$ cat src/rtl/mem_port_arbiter.sv
// mem_port_arbiter: shares one single-port synchronous RAM (1-cycle read
// latency) between the instruction-fetch port and the data port. Data wins
// contention, except that a fetch is forced through after STARVE_LIMIT
// consecutive data grants made while a fetch was waiting. Cycles in which both
// ports request are counted in a saturating contention counter.
module mem_port_arbiter #(
  parameter int ADDR_W       = 12,
  parameter int STARVE_LIMIT = 4,
  parameter int CNT_W        = 16
) (
  input  logic              clk,
  input  logic              resetb,
  // instruction-fetch port
  input  logic              if_req,
  input  logic [31:0]       if_addr,
  output logic              if_gnt,
  output logic              if_rvalid,
  output logic [31:0]       if_rdata,
  // data port
  input  logic              dm_req,
  input  logic              dm_we,
  input  logic [3:0]        dm_be,
  input  logic [31:0]       dm_addr,
  input  logic [31:0]       dm_wdata,
  output logic              dm_gnt,
  output logic              dm_rvalid,
  output logic [31:0]       dm_rdata,
  // RAM side
  output logic              mem_en,
  output logic              mem_we,
  output logic [3:0]        mem_be,
  output logic [ADDR_W-1:0] mem_addr,
  output logic [31:0]       mem_wdata,
  input  logic [31:0]       mem_rdata,
  // contention counter
  input  logic              conflict_clr,
  output logic [CNT_W-1:0]  conflict_cnt
);

  localparam int SW = $clog2(STARVE_LIMIT + 1);
  localparam logic [SW-1:0] LIMIT = SW'(STARVE_LIMIT);

  // Which port owns the RAM response arriving next cycle.
  typedef enum logic [1:0] {
    OWN_NONE = 2'd0,
    OWN_IF   = 2'd1,
    OWN_DM   = 2'd2
  } owner_e;

  owner_e            owner_q, owner_d;
  logic [SW-1:0]     streak_q, streak_d;
  logic [CNT_W-1:0]  cnt_q, cnt_d;

  // Address bits outside the RAM word index alias and are deliberately dropped.
  logic unused_addr_bits;
  assign unused_addr_bits = ^{if_addr[31:ADDR_W+2], if_addr[1:0],
                              dm_addr[31:ADDR_W+2], dm_addr[1:0]};

  // Saturating increment: sticks at all-ones instead of wrapping.
  function automatic logic [CNT_W-1:0] sat_inc(input logic [CNT_W-1:0] v);
    return (&v) ? v : v + CNT_W'(1);
  endfunction

  // Grant decision: data first, fetch forced once the streak hits the limit.
  // Grants are held low while reset is asserted.
  always_comb begin
    if_gnt = 1'b0;
    dm_gnt = 1'b0;
    if (resetb) begin
      if (if_req && (!dm_req || (streak_q == LIMIT))) begin
        if_gnt = 1'b1;
      end else if (dm_req) begin
        dm_gnt = 1'b1;
      end
    end
  end

  // RAM request mux driven by whichever port was granted.
  always_comb begin
    mem_en    = if_gnt | dm_gnt;
    mem_we    = dm_we & dm_gnt;
    mem_be    = dm_gnt ? dm_be : (if_gnt ? 4'hF : 4'h0);
    mem_addr  = dm_gnt ? dm_addr[ADDR_W+1:2] : if_addr[ADDR_W+1:2];
    mem_wdata = dm_wdata;
  end

  // Next-state for streak, response owner and contention counter.
  always_comb begin
    streak_d = streak_q;
    if (!if_req || if_gnt) begin
      streak_d = '0;
    end else if (dm_gnt && (streak_q != LIMIT)) begin
      streak_d = streak_q + SW'(1);
    end

    owner_d = OWN_NONE;
    if (if_gnt) begin
      owner_d = OWN_IF;
    end else if (dm_gnt) begin
      owner_d = OWN_DM;
    end

    cnt_d = cnt_q;
    if (conflict_clr) begin
      cnt_d = '0;
    end else if (if_req && dm_req) begin
      cnt_d = sat_inc(cnt_q);
    end
  end

  // State registers; reset drops any response still in flight.
  always_ff @(posedge clk or negedge resetb) begin
    if (!resetb) begin
      owner_q  <= OWN_NONE;
      streak_q <= '0;
      cnt_q    <= '0;
    end else begin
      owner_q  <= owner_d;
      streak_q <= streak_d;
      cnt_q    <= cnt_d;
    end
  end

  // Response routing: RAM data goes to both ports, valid only to the owner.
  always_comb begin
    if_rvalid    = (owner_q == OWN_IF);
    dm_rvalid    = (owner_q == OWN_DM);
    if_rdata     = mem_rdata;
    dm_rdata     = mem_rdata;
    conflict_cnt = cnt_q;
  end

endmodule
$ cat config.mk
export PLATFORM = ihp-sg13g2
export DESIGN_NAME = mem_port_arbiter
export DESIGN_NICKNAME = d
export VERILOG_FILES = /design/src/rtl/mem_port_arbiter.sv
export SDC_FILE = /design/constraint.sdc
export NUM_CORES = 1
export LEC_CHECK = 0
export BUFFER_PORTS_ARGS = -buffer_cell sg13g2_buf_2
export CAP_MARGIN = 20
export CORE_AREA = 20 20 145 123
export DETAILED_ROUTE_END_ITERATION = 6
export DIE_AREA = 0 0 165 143
export GPL_TIMING_DRIVEN = 0
export PLACE_DENSITY = 0.74
export SLEW_MARGIN = 5
export SYNTH_ARGS = -nofsm -noshare
export SYNTH_HDL_FRONTEND = slang
export SYNTH_SLANG_ARGS = --single-unit
$ cat constraint.sdc
create_clock -name clk -period 1.19 [get_ports clk]
set_input_delay 0.238 -clock clk [delete_from_list [all_inputs] [get_ports clk]]
set_output_delay 0.238 -clock clk [all_outputs]
set_load 0.02 [all_outputs]
==> flow_summary.html, run 1 <==
<table>
<tr><th>Metric</th><th>Value</th></tr>
<tr><th colspan="2">Hold path</th></tr>
<tr><td>Class of the worst hold path</td><td>in2reg</td></tr>
<tr><td>Cells on Worst Hold Path</td><td>2</td></tr>
<tr><td>Hold endpoint</td><td>conflict_cnt[13]</td></tr>
<tr><td>Hold path start</td><td>conflict_clr</td></tr>
<tr><th colspan="2">Pwr</th></tr>
<tr><td>Worst vdd rail ir drop</td><td>7920 uV</td></tr>
<tr><td>Standby leakage power</td><td>481 nW</td></tr>
<tr><td>Power density of the placed cells</td><td>360 mW/mm2</td></tr>
<tr><th colspan="2">Global route</th></tr>
<tr><td>Number of global-route vias before repair</td><td>2119</td></tr>
<tr><td>GRT Residual Overflow</td><td>0</td></tr>
<tr><td>Pin count of the biggest net entering global routing</td><td>9</td></tr>
<tr><td>Initial antenna violation count</td><td>0</td></tr>
<tr><td>First-pass GRT wire length</td><td>16200 um</td></tr>
<tr><td>Overall routing resource usage</td><td>6.29%</td></tr>
<tr><th colspan="2">Synthesis</th></tr>
<tr><td>Number of distinct library cells after synthesis</td><td>28</td></tr>
<tr><td>Post-synthesis sequential area ratio</td><td>33.9%</td></tr>
<tr><td>Net count after synthesis</td><td>374</td></tr>
<tr><td>Synthesized area per cell</td><td>12.9 um2</td></tr>
<tr><td>Main synth FF type</td><td>sg13g2_dfrbpq_1</td></tr>
<tr><td>Flop and latch count out of synthesis</td><td>21</td></tr>
<tr><td>Synthesized area</td><td>0.00303 mm2</td></tr>
<tr><td>Ys Warns</td><td>1</td></tr>
<tr><td>Cell count after synthesis</td><td>236</td></tr>
<tr><th colspan="2">Clock tree</th></tr>
<tr><td>Num Clock Sinks</td><td>21</td></tr>
<tr><td>Clock root buffer</td><td>sg13g2_buf_4</td></tr>
<tr><td>Clock Path Buffers</td><td>2</td></tr>
<tr><td>CTS tree</td><td>done</td></tr>
<tr><td>Clock edge transition at the registers on the reported setup and hold paths</td><td>0.04 ns</td></tr>
<tr><td>H-Tree Level Count</td><td>2</td></tr>
<tr><td>Hold-fix buffers at CTS</td><td>0</td></tr>
<tr><td>Insertion delay of the later-clocked pin in the worst-skew pair</td><td>0.19 ns</td></tr>
<tr><td>Clock buffers created by TritonCTS</td><td>5</td></tr>
<tr><th colspan="2">Status</th></tr>
<tr><td>Status</td><td>finished, violations left</td></tr>
<tr><td>Violations in the final reports</td><td>setup timing</td></tr>
<tr><th colspan="2">Final layout</th></tr>
<tr><td>Antenna cells</td><td>0</td></tr>
<tr><td>Filler Cell Count</td><td>789</td></tr>
<tr><td>Share of cells above drive strength 1</td><td>46.9%</td></tr>
<tr><td>Net count, final</td><td>570</td></tr>
<tr><td>Count of non-filler cells in the finished layout</td><td>433</td></tr>
<tr><td>Area growth from synthesis to layout</td><td>68.5%</td></tr>
<tr><th colspan="2">Floorplanning</th></tr>
<tr><td>CORE AREA</td><td>0.0123 mm2</td></tr>
<tr><td>Effective utilization at floorplan</td><td>24.7%</td></tr>
<tr><td>Height of the chip</td><td>143 um</td></tr>
<tr><td>Standard-cell row count</td><td>26</td></tr>
<tr><td>Die footprint</td><td>0.0236 mm2</td></tr>
<tr><td>Floorplan die width</td><td>165 um</td></tr>
<tr><td>I/O pin count</td><td>272</td></tr>
<tr><td>Tap cell count</td><td>0</td></tr>
<tr><th colspan="2">STA</th></tr>
<tr><td>Post-Route Skew</td><td>0.00416 ns</td></tr>
<tr><td>Share of the cycle needed by the critical path after routing</td><td>107%</td></tr>
<tr><td>Clock period minus worst slack</td><td>1.27 ns</td></tr>
<tr><td>Least-Margin Pin Slew</td><td>0.238 ns</td></tr>
<tr><td>Max-fanout violation count</td><td>0</td></tr>
<tr><td>Headroom to the max-slew limit</td><td>90.5%</td></tr>
<tr><td>Count of final setup violators</td><td>17</td></tr>
<tr><td>Setup WS post-layout</td><td>-0.0848 ns</td></tr>
<tr><td>Final count of hold timing violations</td><td>0</td></tr>
<tr><td>Highest attainable clock frequency</td><td>784 MHz</td></tr>
<tr><td>RSZ-0062 raised after global routing</td><td>true</td></tr>
<tr><td>Post-Route Hold Slack</td><td>0.198 ns</td></tr>
<tr><td>Max Transition Viols Final</td><td>0</td></tr>
<tr><th colspan="2">Worst setup path</th></tr>
<tr><td>Flop2flop setup slack</td><td>0.09 ns</td></tr>
<tr><td>Required arrival time at the worst endpoint</td><td>0.95 ns</td></tr>
<tr><td>FF-to-FF Start</td><td>conflict_cnt[2]</td></tr>
<tr><td>Critical Path, Cell by Cell</td><td>nand2b_1 -&gt; buf_1 -&gt; o21ai_1 -&gt; and3_2 -&gt; a21o_1 -&gt; buf_8</td></tr>
<tr><td>Startpoint-to-endpoint class of the critical path</td><td>reg2out</td></tr>
<tr><td>CP max-delay cell</td><td>sg13g2_dfrbpq_2</td></tr>
<tr><td>Worst setup SP type</td><td>register</td></tr>
<tr><td>CP Capture Type</td><td>output pin</td></tr>
<tr><td>Critical Path Fanout Max</td><td>6</td></tr>
<tr><td>Path depth of the worst reg2reg path</td><td>4</td></tr>
<tr><td>CP peak stage delay</td><td>0.19 ns</td></tr>
<tr><td>Worst reg2reg path endpoint</td><td>conflict_cnt[12]</td></tr>
<tr><td>WP data arrival</td><td>1.04 ns</td></tr>
<tr><th colspan="2">Routing</th></tr>
<tr><td>Number of remaining DRC errors</td><td>0</td></tr>
<tr><td>Number of detailed-route iterations in the first pass</td><td>4</td></tr>
<tr><td>Via Count</td><td>2074</td></tr>
<tr><td>Routed via count divided by cell count</td><td>4.79</td></tr>
<tr><td>Routed Antenna Nets</td><td>0</td></tr>
<tr><td>Avg WL per Cell</td><td>27.8 um</td></tr>
<tr><td>Total wirelength of the detailed-routed design</td><td>12000 um</td></tr>
<tr><td>First DRT Iteration DRCs</td><td>80</td></tr>
<tr><th colspan="2">Place</th></tr>
<tr><td>Weighted congestion at the end of routability-driven global placement</td><td>0.608</td></tr>
<tr><td>IO buf count</td><td>165</td></tr>
<tr><td>Placed insts</td><td>411</td></tr>
<tr><td>DP Wirelength</td><td>10400 um</td></tr>
<tr><th colspan="2">Flow run</th></tr>
<tr><td>Number of max-cap violations</td><td>0</td></tr>
</table>
==> critical path: cells and delay by family (launching register included) <==
kind,cells,cell delay [ns]
buffers and inverters,2,0.17
AOI/OAI and AO/OA,2,0.19
DFF,1,0.19
and+or+nand+nor,2,0.29
==> cells in the mapped netlist (2+ instances only) <==
cell,instances,area [um2]
sg13g2_nand2_1,7,50.8
sg13g2_nor2b_1,7,63.5
sg13g2_and4_1,4,58.1
sg13g2_or4_1,3,43.5
sg13g2_a22oi_1,3,32.5
sg13g2_mux2_1,15,272
sg13g2_nand2b_1,3,27.2
sg13g2_and2_1,3,27.2
sg13g2_nand4_1,4,43.5
sg13g2_o21ai_1,9,81.6
sg13g2_dfrbpq_1,21,1030
sg13g2_a21oi_1,14,127
sg13g2_nor2_1,8,58.1
sg13g2_nor3_1,5,45.4
sg13g2_a21o_1,4,50.8
sg13g2_and3_1,3,38.1
sg13g2_or4_2,2,32.7
sg13g2_nor4_2,2,43.5
sg13g2_buf_2,4,36.3
sg13g2_buf_1,97,704
sg13g2_nand3_1,5,45.4
sg13g2_inv_1,7,38.1
==> worst max path at each step <==
| stage | cells past startpoint | end | slack [ns] | from |
|---|---|---|---|---|
| detailed placement | 11 | mem_addr[5] | -1.05 | resetb |
| global route | 6 | mem_be[0] | -0.15 | streak_q[1] |
| global placement | 6 | mem_addr[9] | -0.39 | resetb |
| CTS | 7 | mem_addr[5] | -0.08 | streak_q[1] |
| finish | 6 | mem_be[0] | -0.08 | streak_q[1] |
| floorplan | 5 | mem_addr[10] | 0.02 | dm_req |
==> logic make-up after synthesis <==
group | synth area share [%]
buffers and inverters | 25.7
AND/OR/NAND/NOR | 19.9
AO/OA/AOI/OAI | 10.6
flip-flops | 33.9
multiplexers | 8.97
XOR/XNOR | 0.957
==> report_power, final <==
group | switching [W] | internal (W)
Combinational | 0.000270 | 0.000272
Clock | 0.000166 | 0.000162
Sequential | 0.00000581 | 0.000964
Total | 0.000441 | 0.00140
==> area by class of cell <==
type / count / area, um2 / share of cell area [%]
Multi-Input combinational cell: 107 / 1240 / 24.3
Buffer: 101 / 755 / 14.8
Clock inverter: 3 / 16.3 / 0.319
Inverter: 7 / 38.1 / 0.745
Sequential cell: 21 / 1040 / 20.4
Timing Repair Buffer: 189 / 1940 / 38.0
Clock buffer: 5 / 72.6 / 1.42
==> state kept, by name, summed over array words and instances, names as in the netlist <==
signal	cells
owner_q	2
streak_q	3
conflict_cnt	16
==> metrics by stage <==
step | util, % | total power (W) | setup slack (ns) | instance area, um2 | setup TNS (ns)
global route | 41.7 | 0.00191 | -0.152 | 5110 | -2.23
global placement | 37.0 | 0.00145 | -0.390 | 4540 | -4.99
detailed placement | 37.6 | 0.00147 | -1.05 | 4610 | -16.55
finish | 41.7 | 0.00184 | -0.0848 | 5110 | -0.969
CTS | 40.6 | 0.00184 | -0.0840 | 4980 | -1.10
floorplan | - | 0.00124 | 0.0156 | 3040 | 0
==> layer usage <==
layer   share of wire, %  vias up  routed length (um)  track usage [%]
Metal1                 -     1114                   -                -
Metal2                56      910                6780             16.2
Metal3                42       50                5050             9.70
Metal4               1.8        0                 219                0
Metal5                 0        -                   0                0
==> what timing repair did <==
item,CTS,global route
setup buffers,8,8
endpoints found under the setup margin,33,33
pin swaps,4,6
gates resized for setup,30,11
hold endpoints to repair,0,0
==> layout by cell type (no fill, tap or decap), types with 4 or more instances in the layout <==
cell and instances:
sg13g2_a21o_1 4, sg13g2_a21oi_1 14, sg13g2_and4_1 4, sg13g2_buf_1 110, sg13g2_buf_2 160, sg13g2_buf_4 10
sg13g2_buf_8 14, sg13g2_dfrbpq_1 13, sg13g2_dfrbpq_2 8, sg13g2_inv_1 10, sg13g2_mux2_1 15, sg13g2_nand2_1 6
sg13g2_nand3_1 5, sg13g2_nand4_1 4, sg13g2_nor2_1 7, sg13g2_nor2b_1 7, sg13g2_nor3_1 5, sg13g2_o21ai_1 9
Note: power is estimated with default switching activity, not from simulation.
==> run 2: changes to the inputs <==
Settings changed: CORE_AREA 20 20 145 123 to 20 20 138 118, DIE_AREA 0 0 165 143 to 0 0 158 138, PLACE_DENSITY 0.74 to 0.81.
==> flow_summary.html, run 2 (same netlist as run 1, synthesis figures left out) <==
<table>
<tr><th>Metric</th><th>Value</th></tr>
<tr><th colspan="2">Status</th></tr>
<tr><td>Violations in the final reports</td><td>setup timing</td></tr>
<tr><td>Status</td><td>finished, violations left</td></tr>
<tr><th colspan="2">Routing</th></tr>
<tr><td>Routed Antenna Nets</td><td>0</td></tr>
<tr><td>Number of detailed-route iterations in the first pass</td><td>4</td></tr>
<tr><td>First DRT Iteration DRCs</td><td>113</td></tr>
<tr><td>Total wirelength of the detailed-routed design</td><td>12500 um</td></tr>
<tr><td>Avg WL per Cell</td><td>28.6 um</td></tr>
<tr><td>Routed via count divided by cell count</td><td>4.89</td></tr>
<tr><td>Number of remaining DRC errors</td><td>0</td></tr>
<tr><td>Via Count</td><td>2139</td></tr>
<tr><th colspan="2">Flow run</th></tr>
<tr><td>Number of max-cap violations</td><td>0</td></tr>
<tr><th colspan="2">Final layout</th></tr>
<tr><td>Post-layout instance area</td><td>0.00514 mm2</td></tr>
<tr><td>Area of the multi-input gates</td><td>0.00125 mm2</td></tr>
<tr><td>FF+latch area</td><td>0.00104 mm2</td></tr>
<tr><td>Antenna cells</td><td>0</td></tr>
<tr><td>Net count, final</td><td>574</td></tr>
<tr><td>Commonest non-fill, non-tap cell in the layout</td><td>sg13g2_buf_2</td></tr>
<tr><td>Area growth from synthesis to layout</td><td>69.6%</td></tr>
<tr><td>Share of cells above drive strength 1</td><td>47.6%</td></tr>
<tr><td>Top library cells by usage in the layout, fill and taps aside</td><td>165 x sg13g2_buf_2, 111 x sg13g2_buf_1, 15 x sg13g2_mux2_1</td></tr>
<tr><td>Final Util</td><td>46.3%</td></tr>
<tr><td>Max FFs per register</td><td>16</td></tr>
<tr><td>Filler Cell Count</td><td>666</td></tr>
<tr><th colspan="2">Pwr</th></tr>
<tr><td>Part of the total power dissipated in sequential elements</td><td>52.3%</td></tr>
<tr><td>Standby leakage power</td><td>417 nW</td></tr>
<tr><td>Comb pwr share</td><td>29.5%</td></tr>
<tr><td>Net Sw Frac</td><td>24.7%</td></tr>
<tr><td>Power density of the placed cells</td><td>361 mW/mm2</td></tr>
<tr><td>Clock network fraction of total power</td><td>18.3%</td></tr>
<tr><td>Power spent charging and discharging nets</td><td>0.000459 W</td></tr>
<tr><td>Worst vdd rail ir drop</td><td>5130 uV</td></tr>
<tr><td>Total power of the final layout</td><td>0.00186 W</td></tr>
<tr><td>Internal power</td><td>0.00140 W</td></tr>
<tr><th colspan="2">Global route</th></tr>
<tr><td>Initial antenna violation count</td><td>0</td></tr>
<tr><td>Number of global-route vias before repair</td><td>2102</td></tr>
<tr><td>GRT Residual Overflow</td><td>0</td></tr>
<tr><td>Overall routing resource usage</td><td>7.09%</td></tr>
<tr><td>First-pass GRT wire length</td><td>17000 um</td></tr>
<tr><td>Pin count of the biggest net entering global routing</td><td>9</td></tr>
<tr><th colspan="2">STA</th></tr>
<tr><td>Setup WS post-layout</td><td>-0.156 ns</td></tr>
<tr><td>Max-fanout violation count</td><td>0</td></tr>
<tr><td>Final count of hold timing violations</td><td>0</td></tr>
<tr><td>RSZ-0062 raised after global routing</td><td>true</td></tr>
<tr><td>Headroom to the max-slew limit</td><td>89.9%</td></tr>
<tr><td>Max Transition Viols Final</td><td>0</td></tr>
<tr><td>Share of the cycle needed by the critical path after routing</td><td>113%</td></tr>
<tr><td>Least-Margin Pin Slew</td><td>0.252 ns</td></tr>
<tr><td>Highest attainable clock frequency</td><td>743 MHz</td></tr>
<tr><td>Count of final setup violators</td><td>19</td></tr>
<tr><td>Post-Route Skew</td><td>0.00365 ns</td></tr>
<tr><td>Clock period minus worst slack</td><td>1.35 ns</td></tr>
<tr><th colspan="2">Worst setup path</th></tr>
<tr><td>Required arrival time at the worst endpoint</td><td>0.95 ns</td></tr>
<tr><td>FF-to-FF Start</td><td>conflict_cnt[13]</td></tr>
<tr><td>CP Capture Type</td><td>output pin</td></tr>
<tr><td>Worst reg2reg path endpoint</td><td>conflict_cnt[7]</td></tr>
<tr><td>Flop2flop setup slack</td><td>0.09 ns</td></tr>
<tr><td>Worst setup SP type</td><td>register</td></tr>
<tr><td>Startpoint-to-endpoint class of the critical path</td><td>reg2out</td></tr>
<tr><td>Critical Path Fanout Max</td><td>8</td></tr>
<tr><td>WP data arrival</td><td>1.11 ns</td></tr>
<tr><td>Path depth of the worst reg2reg path</td><td>5</td></tr>
<tr><th colspan="2">Hold path</th></tr>
<tr><td>Class of the worst hold path</td><td>in2reg</td></tr>
<tr><td>Hold endpoint</td><td>conflict_cnt[13]</td></tr>
<tr><td>Hold path start</td><td>conflict_clr</td></tr>
<tr><td>Cells on Worst Hold Path</td><td>2</td></tr>
<tr><th colspan="2">Clock tree</th></tr>
<tr><td>Clock edge transition at the registers on the reported setup and hold paths</td><td>0.04 ns</td></tr>
<tr><td>Clock Path Buffers</td><td>2</td></tr>
<tr><td>Clock buffers created by TritonCTS</td><td>5</td></tr>
<tr><td>Insertion delay of the later-clocked pin in the worst-skew pair</td><td>0.19 ns</td></tr>
<tr><td>Num Clock Sinks</td><td>21</td></tr>
<tr><td>Clock root buffer</td><td>sg13g2_buf_4</td></tr>
<tr><td>CTS tree</td><td>done</td></tr>
<tr><td>H-Tree Level Count</td><td>2</td></tr>
<tr><th colspan="2">Place</th></tr>
<tr><td>Placed cell areas</td><td>0.00460 mm2</td></tr>
<tr><td>DP Wirelength</td><td>10500 um</td></tr>
<tr><td>IO buf count</td><td>165</td></tr>
<tr><td>Weighted congestion at the end of routability-driven global placement</td><td>0.669</td></tr>
<tr><th colspan="2">Floorplanning</th></tr>
<tr><td>Die footprint</td><td>0.0218 mm2</td></tr>
<tr><td>CORE AREA</td><td>0.0111 mm2</td></tr>
<tr><td>Standard-cell row count</td><td>25</td></tr>
<tr><td>Effective utilization at floorplan</td><td>27.3%</td></tr>
<tr><td>Height of the chip</td><td>138 um</td></tr>
<tr><td>I/O pin count</td><td>272</td></tr>
<tr><td>Floorplan die width</td><td>158 um</td></tr>
<tr><td>Tap cell count</td><td>0</td></tr>
</table>
[run 2: how the worst max path moves through the flow]
stage | start | to | slack [ns] | cells past startpoint
final | streak_q[1] | mem_addr[6] | -0.16 | 7
after global routing | streak_q[1] | mem_addr[6] | -0.21 | 7
after CTS | streak_q[1] | mem_addr[8] | -0.12 | 7
after detailed placement | resetb | mem_addr[8] | -0.85 | 10
after global placement | resetb | mem_addr[3] | -0.36 | 6
after floorplan | dm_req | mem_addr[10] | 0.02 | 5
[run 2: cell type report]
type | instances | area share [%]
Buffer | 101 | 14.7
Timing Repair Buffer | 193 | 38.2
Inverter | 7 | 0.741
Sequential cell | 21 | 20.3
Clock buffer | 5 | 1.41
Multi-Input combinational cell | 107 | 24.3
Clock inverter | 3 | 0.317
[run 2: critical path, cell delays in order, from the launching register on]
cell,delay [ns]
sg13g2_dfrbpq_2,0.19
sg13g2_nand2b_2,0.12
sg13g2_nor2_2,0.08
sg13g2_a21oi_2,0.09
sg13g2_buf_8,0.11
sg13g2_buf_16,0.08
sg13g2_mux2_1,0.14
sg13g2_buf_2,0.11
[run 2: metrics by stage]
stage          std cells  worst slack [ns]  hold slack [ns]  setup TNS (ns)
2_1_floorplan        236            0.0156            0.297               0
3_3_place_gp         401            -0.357            0.306           -4.41
6_report             437            -0.156            0.198           -2.25
5_1_grt              437            -0.210            0.191           -3.16
4_1_cts              430            -0.124            0.197           -1.92
3_5_place_dp         410            -0.849            0.306          -13.28
[run 2: per-layer routing]
| layer | wire length, um | vias up | part of all wire (%) | global-route usage [%] |
|---|---|---|---|---|
| Metal3 | 5190 | 44 | 42 | 10.6 |
| Metal5 | 0 | - | 0 | 0 |
| Metal1 | - | 1123 | - | - |
| Metal2 | 7060 | 972 | 56 | 18.5 |
| Metal4 | 265 | 0 | 2.1 | 0 |
[run 2: what timing repair did]
action / 4_1_cts / 5_1_grt
pin swaps: 2 / 7
hold buffers: 0 / 0
setup buffers: 13 / 8
setup endpoints to repair: 33 / 28
gates resized for setup: 28 / 16
[run 2: power by group through the flow]
stage          registers [W]  logic, W  clock network (W)
6_report            0.000970  0.000546           0.000339
5_1_grt             0.000969  0.000575           0.000375
4_1_cts             0.000968  0.000529           0.000341
2_1_floorplan       0.000981  0.000256                  0
3_5_place_dp        0.000980  0.000486                  0
3_3_place_gp        0.000980  0.000470                  0
==> run 3: changes to the inputs <==
Settings changed: SETUP_SLACK_MARGIN from default to 0.5.
==> flow_summary.html, run 3 (same netlist as run 1, synthesis figures left out) <==
<table>
<tr><th>Metric</th><th>Value</th></tr>
<tr><th colspan="2">Status</th></tr>
<tr><td>Status</td><td>finished, violations left</td></tr>
<tr><td>Violations in the final reports</td><td>setup timing</td></tr>
<tr><th colspan="2">Routing</th></tr>
<tr><td>Routed Antenna Nets</td><td>0</td></tr>
<tr><td>Total wirelength of the detailed-routed design</td><td>14800 um</td></tr>
<tr><td>Avg WL per Cell</td><td>32.1 um</td></tr>
<tr><td>Routed via count divided by cell count</td><td>5.20</td></tr>
<tr><td>Number of remaining DRC errors</td><td>0</td></tr>
<tr><td>Via Count</td><td>2408</td></tr>
<tr><td>First DRT Iteration DRCs</td><td>170</td></tr>
<tr><td>Number of detailed-route iterations in the first pass</td><td>4</td></tr>
<tr><th colspan="2">Place</th></tr>
<tr><td>Weighted congestion at the end of routability-driven global placement</td><td>0.684</td></tr>
<tr><td>Placed insts</td><td>409</td></tr>
<tr><td>IO buf count</td><td>165</td></tr>
<tr><td>DP Wirelength</td><td>10500 um</td></tr>
<tr><td>Setup WS pre-CTS</td><td>-0.478 ns</td></tr>
<tr><th colspan="2">Global route</th></tr>
<tr><td>Initial antenna violation count</td><td>0</td></tr>
<tr><td>GRT Residual Overflow</td><td>0</td></tr>
<tr><td>First-pass GRT wire length</td><td>19000 um</td></tr>
<tr><td>Pin count of the biggest net entering global routing</td><td>9</td></tr>
<tr><td>Overall routing resource usage</td><td>7.96%</td></tr>
<tr><td>Number of global-route vias before repair</td><td>2222</td></tr>
<tr><th colspan="2">Floorplanning</th></tr>
<tr><td>Standard-cell row count</td><td>25</td></tr>
<tr><td>I/O pin count</td><td>272</td></tr>
<tr><td>Height of the chip</td><td>138 um</td></tr>
<tr><td>Tap cell count</td><td>0</td></tr>
<tr><td>CORE AREA</td><td>0.0111 mm2</td></tr>
<tr><td>Floorplan die width</td><td>158 um</td></tr>
<tr><td>Die footprint</td><td>0.0218 mm2</td></tr>
<tr><td>Effective utilization at floorplan</td><td>27.3%</td></tr>
<tr><th colspan="2">Final layout</th></tr>
<tr><td>Filler Cell Count</td><td>545</td></tr>
<tr><td>Net count, final</td><td>600</td></tr>
<tr><td>Commonest non-fill, non-tap cell in the layout</td><td>sg13g2_buf_2</td></tr>
<tr><td>Antenna cells</td><td>0</td></tr>
<tr><td>Top library cells by usage in the layout, fill and taps aside</td><td>142 x sg13g2_buf_2, 118 x sg13g2_buf_1, 37 x sg13g2_buf_8</td></tr>
<tr><td>Count of non-filler cells in the finished layout</td><td>463</td></tr>
<tr><td>Share of cells above drive strength 1</td><td>59.0%</td></tr>
<tr><td>FF+latch area</td><td>0.00107 mm2</td></tr>
<tr><td>Area of the multi-input gates</td><td>0.00137 mm2</td></tr>
<tr><td>Max FFs per register</td><td>16</td></tr>
<tr><td>Area growth from synthesis to layout</td><td>115%</td></tr>
<tr><th colspan="2">STA</th></tr>
<tr><td>Headroom to the max-slew limit</td><td>90.2%</td></tr>
<tr><td>Least-Margin Pin Slew</td><td>0.245 ns</td></tr>
<tr><td>Highest attainable clock frequency</td><td>748 MHz</td></tr>
<tr><td>Final count of hold timing violations</td><td>0</td></tr>
<tr><td>Max-fanout violation count</td><td>0</td></tr>
<tr><td>Count of final setup violators</td><td>18</td></tr>
<tr><td>Setup WS post-layout</td><td>-0.146 ns</td></tr>
<tr><td>Clock period minus worst slack</td><td>1.34 ns</td></tr>
<tr><td>Post-Route Skew</td><td>0.00789 ns</td></tr>
<tr><td>Share of the cycle needed by the critical path after routing</td><td>112%</td></tr>
<tr><td>RSZ-0062 raised after global routing</td><td>true</td></tr>
<tr><td>Max Transition Viols Final</td><td>0</td></tr>
<tr><th colspan="2">Clock tree</th></tr>
<tr><td>Clock edge transition at the registers on the reported setup and hold paths</td><td>0.05 ns</td></tr>
<tr><td>Hold-fix buffers at CTS</td><td>0</td></tr>
<tr><td>Clock Path Buffers</td><td>2</td></tr>
<tr><td>CTS tree</td><td>done</td></tr>
<tr><td>Clock buffers created by TritonCTS</td><td>5</td></tr>
<tr><td>Clock root buffer</td><td>sg13g2_buf_4</td></tr>
<tr><td>H-Tree Level Count</td><td>2</td></tr>
<tr><td>Num Clock Sinks</td><td>21</td></tr>
<tr><td>Insertion delay of the later-clocked pin in the worst-skew pair</td><td>0.20 ns</td></tr>
<tr><th colspan="2">Worst setup path</th></tr>
<tr><td>Critical Path Fanout Max</td><td>8</td></tr>
<tr><td>Required arrival time at the worst endpoint</td><td>0.95 ns</td></tr>
<tr><td>CP max-delay cell</td><td>sg13g2_dfrbpq_2</td></tr>
<tr><td>Critical Path, Cell by Cell</td><td>nand2b_2 -&gt; nor2_2 -&gt; a21oi_2 -&gt; buf_8 -&gt; buf_16 -&gt; mux2_2 -&gt; buf_8</td></tr>
<tr><td>Most repeated library cell on the critical path</td><td>sg13g2_buf_8</td></tr>
<tr><td>CP Capture Type</td><td>output pin</td></tr>
<tr><td>Startpoint-to-endpoint class of the critical path</td><td>reg2out</td></tr>
<tr><td>CP peak stage delay</td><td>0.21 ns</td></tr>
<tr><td>Worst setup SP type</td><td>register</td></tr>
<tr><td>WP data arrival</td><td>1.10 ns</td></tr>
<tr><th colspan="2">Pwr</th></tr>
<tr><td>Standby leakage power</td><td>380 nW</td></tr>
<tr><td>Worst vdd rail ir drop</td><td>8660 uV</td></tr>
<tr><td>Power density of the placed cells</td><td>300 mW/mm2</td></tr>
<tr><th colspan="2">Hold path</th></tr>
<tr><td>Class of the worst hold path</td><td>in2reg</td></tr>
<tr><th colspan="2">Flow run</th></tr>
<tr><td>Number of max-cap violations</td><td>0</td></tr>
</table>
[run 3: changes by cell type in the layout (fill, tap and decap cells not counted), moves of 5 or more]
cell             before  now
sg13g2_buf_2        165  142
sg13g2_buf_8         14   37
sg13g2_buf_16         1   19
sg13g2_dfrbpq_1      13    0
sg13g2_dfrbpq_2       8   21
sg13g2_mux2_1        15    3
sg13g2_mux2_2         0   12
sg13g2_a21oi_1       14    7
sg13g2_a21oi_2        1    8
sg13g2_buf_1        111  118
sg13g2_nor3_1         5    0
sg13g2_nor3_2         1    6
[run 3: cell type report]
class	instances	area share, %
Multi-Input combinational cell	107	21.1
Timing Repair Buffer	219	47.7
Clock buffer	5	1.11
Clock inverter	3	0.251
Sequential cell	21	16.4
Inverter	7	0.697
Buffer	101	12.8
[run 3: repair_timing]
| action | 4_1_cts | 5_1_grt |
|---|---|---|
| setup endpoints to repair | 62 | 59 |
| pin swaps | 16 | 24 |
| cloned | 0 | 0 |
| gates resized for setup | 90 | 48 |
| setup buffers | 26 | 20 |
[run 3: final timing paths]
path / startpoint / to / slack (ns) / depth (start not counted)
max: streak_q[1] / mem_addr[6] / -0.15 / 7
min: conflict_clr / conflict_cnt[13] / 0.21 / 2
max reg2reg: conflict_cnt[5] / conflict_cnt[13] / 0.09 / 7
min reg2reg: conflict_cnt[14] / conflict_cnt[14] / 0.35 / 2
max in group asynchronous: resetb / conflict_cnt[2] / 0.69 / 2
min in group asynchronous: resetb / conflict_cnt[9] / 0.27 / 2
[run 3: report_power, final]
group	switching (W)	internal [W]	total, W
Combinational	0.000294	0.000341	0.000635
Clock	0.000183	0.000163	0.000347
Sequential	0.00000763	0.000967	0.000974
Total	0.000485	0.00147	0.00196
[run 3: routing by layer]
metal	routed length [um]	track usage [%]	vias up
Metal5	0	0	-
Metal4	1000	0.0819	0
Metal3	5440	11.1	136
Metal2	8410	21.7	1092
Metal1	-	-	1180
[run 3: critical path: cells and delay by family, from the launching register on]
family	cells	cell delay [ns]
and+or+nand+nor	2	0.13
muxes	1	0.19
DFF	1	0.21
buffers and inverters	3	0.27
AOI/OAI and AO/OA	1	0.09
[run 3: per-stage QoR]
stage               hold WS, ns  instance area, um2  total power, W  TNS (ns)  util (%)
finish                    0.210                6510         0.00196     -2.08      58.6
global route              0.200                6510         0.00202     -2.93      58.6
CTS                       0.204                5920         0.00190     -1.20      53.3
detailed placement        0.297                4730         0.00149     -6.93      42.5
global placement          0.297                4670         0.00147     -3.75      42.0
floorplan                 0.297                3170         0.00126         0         -
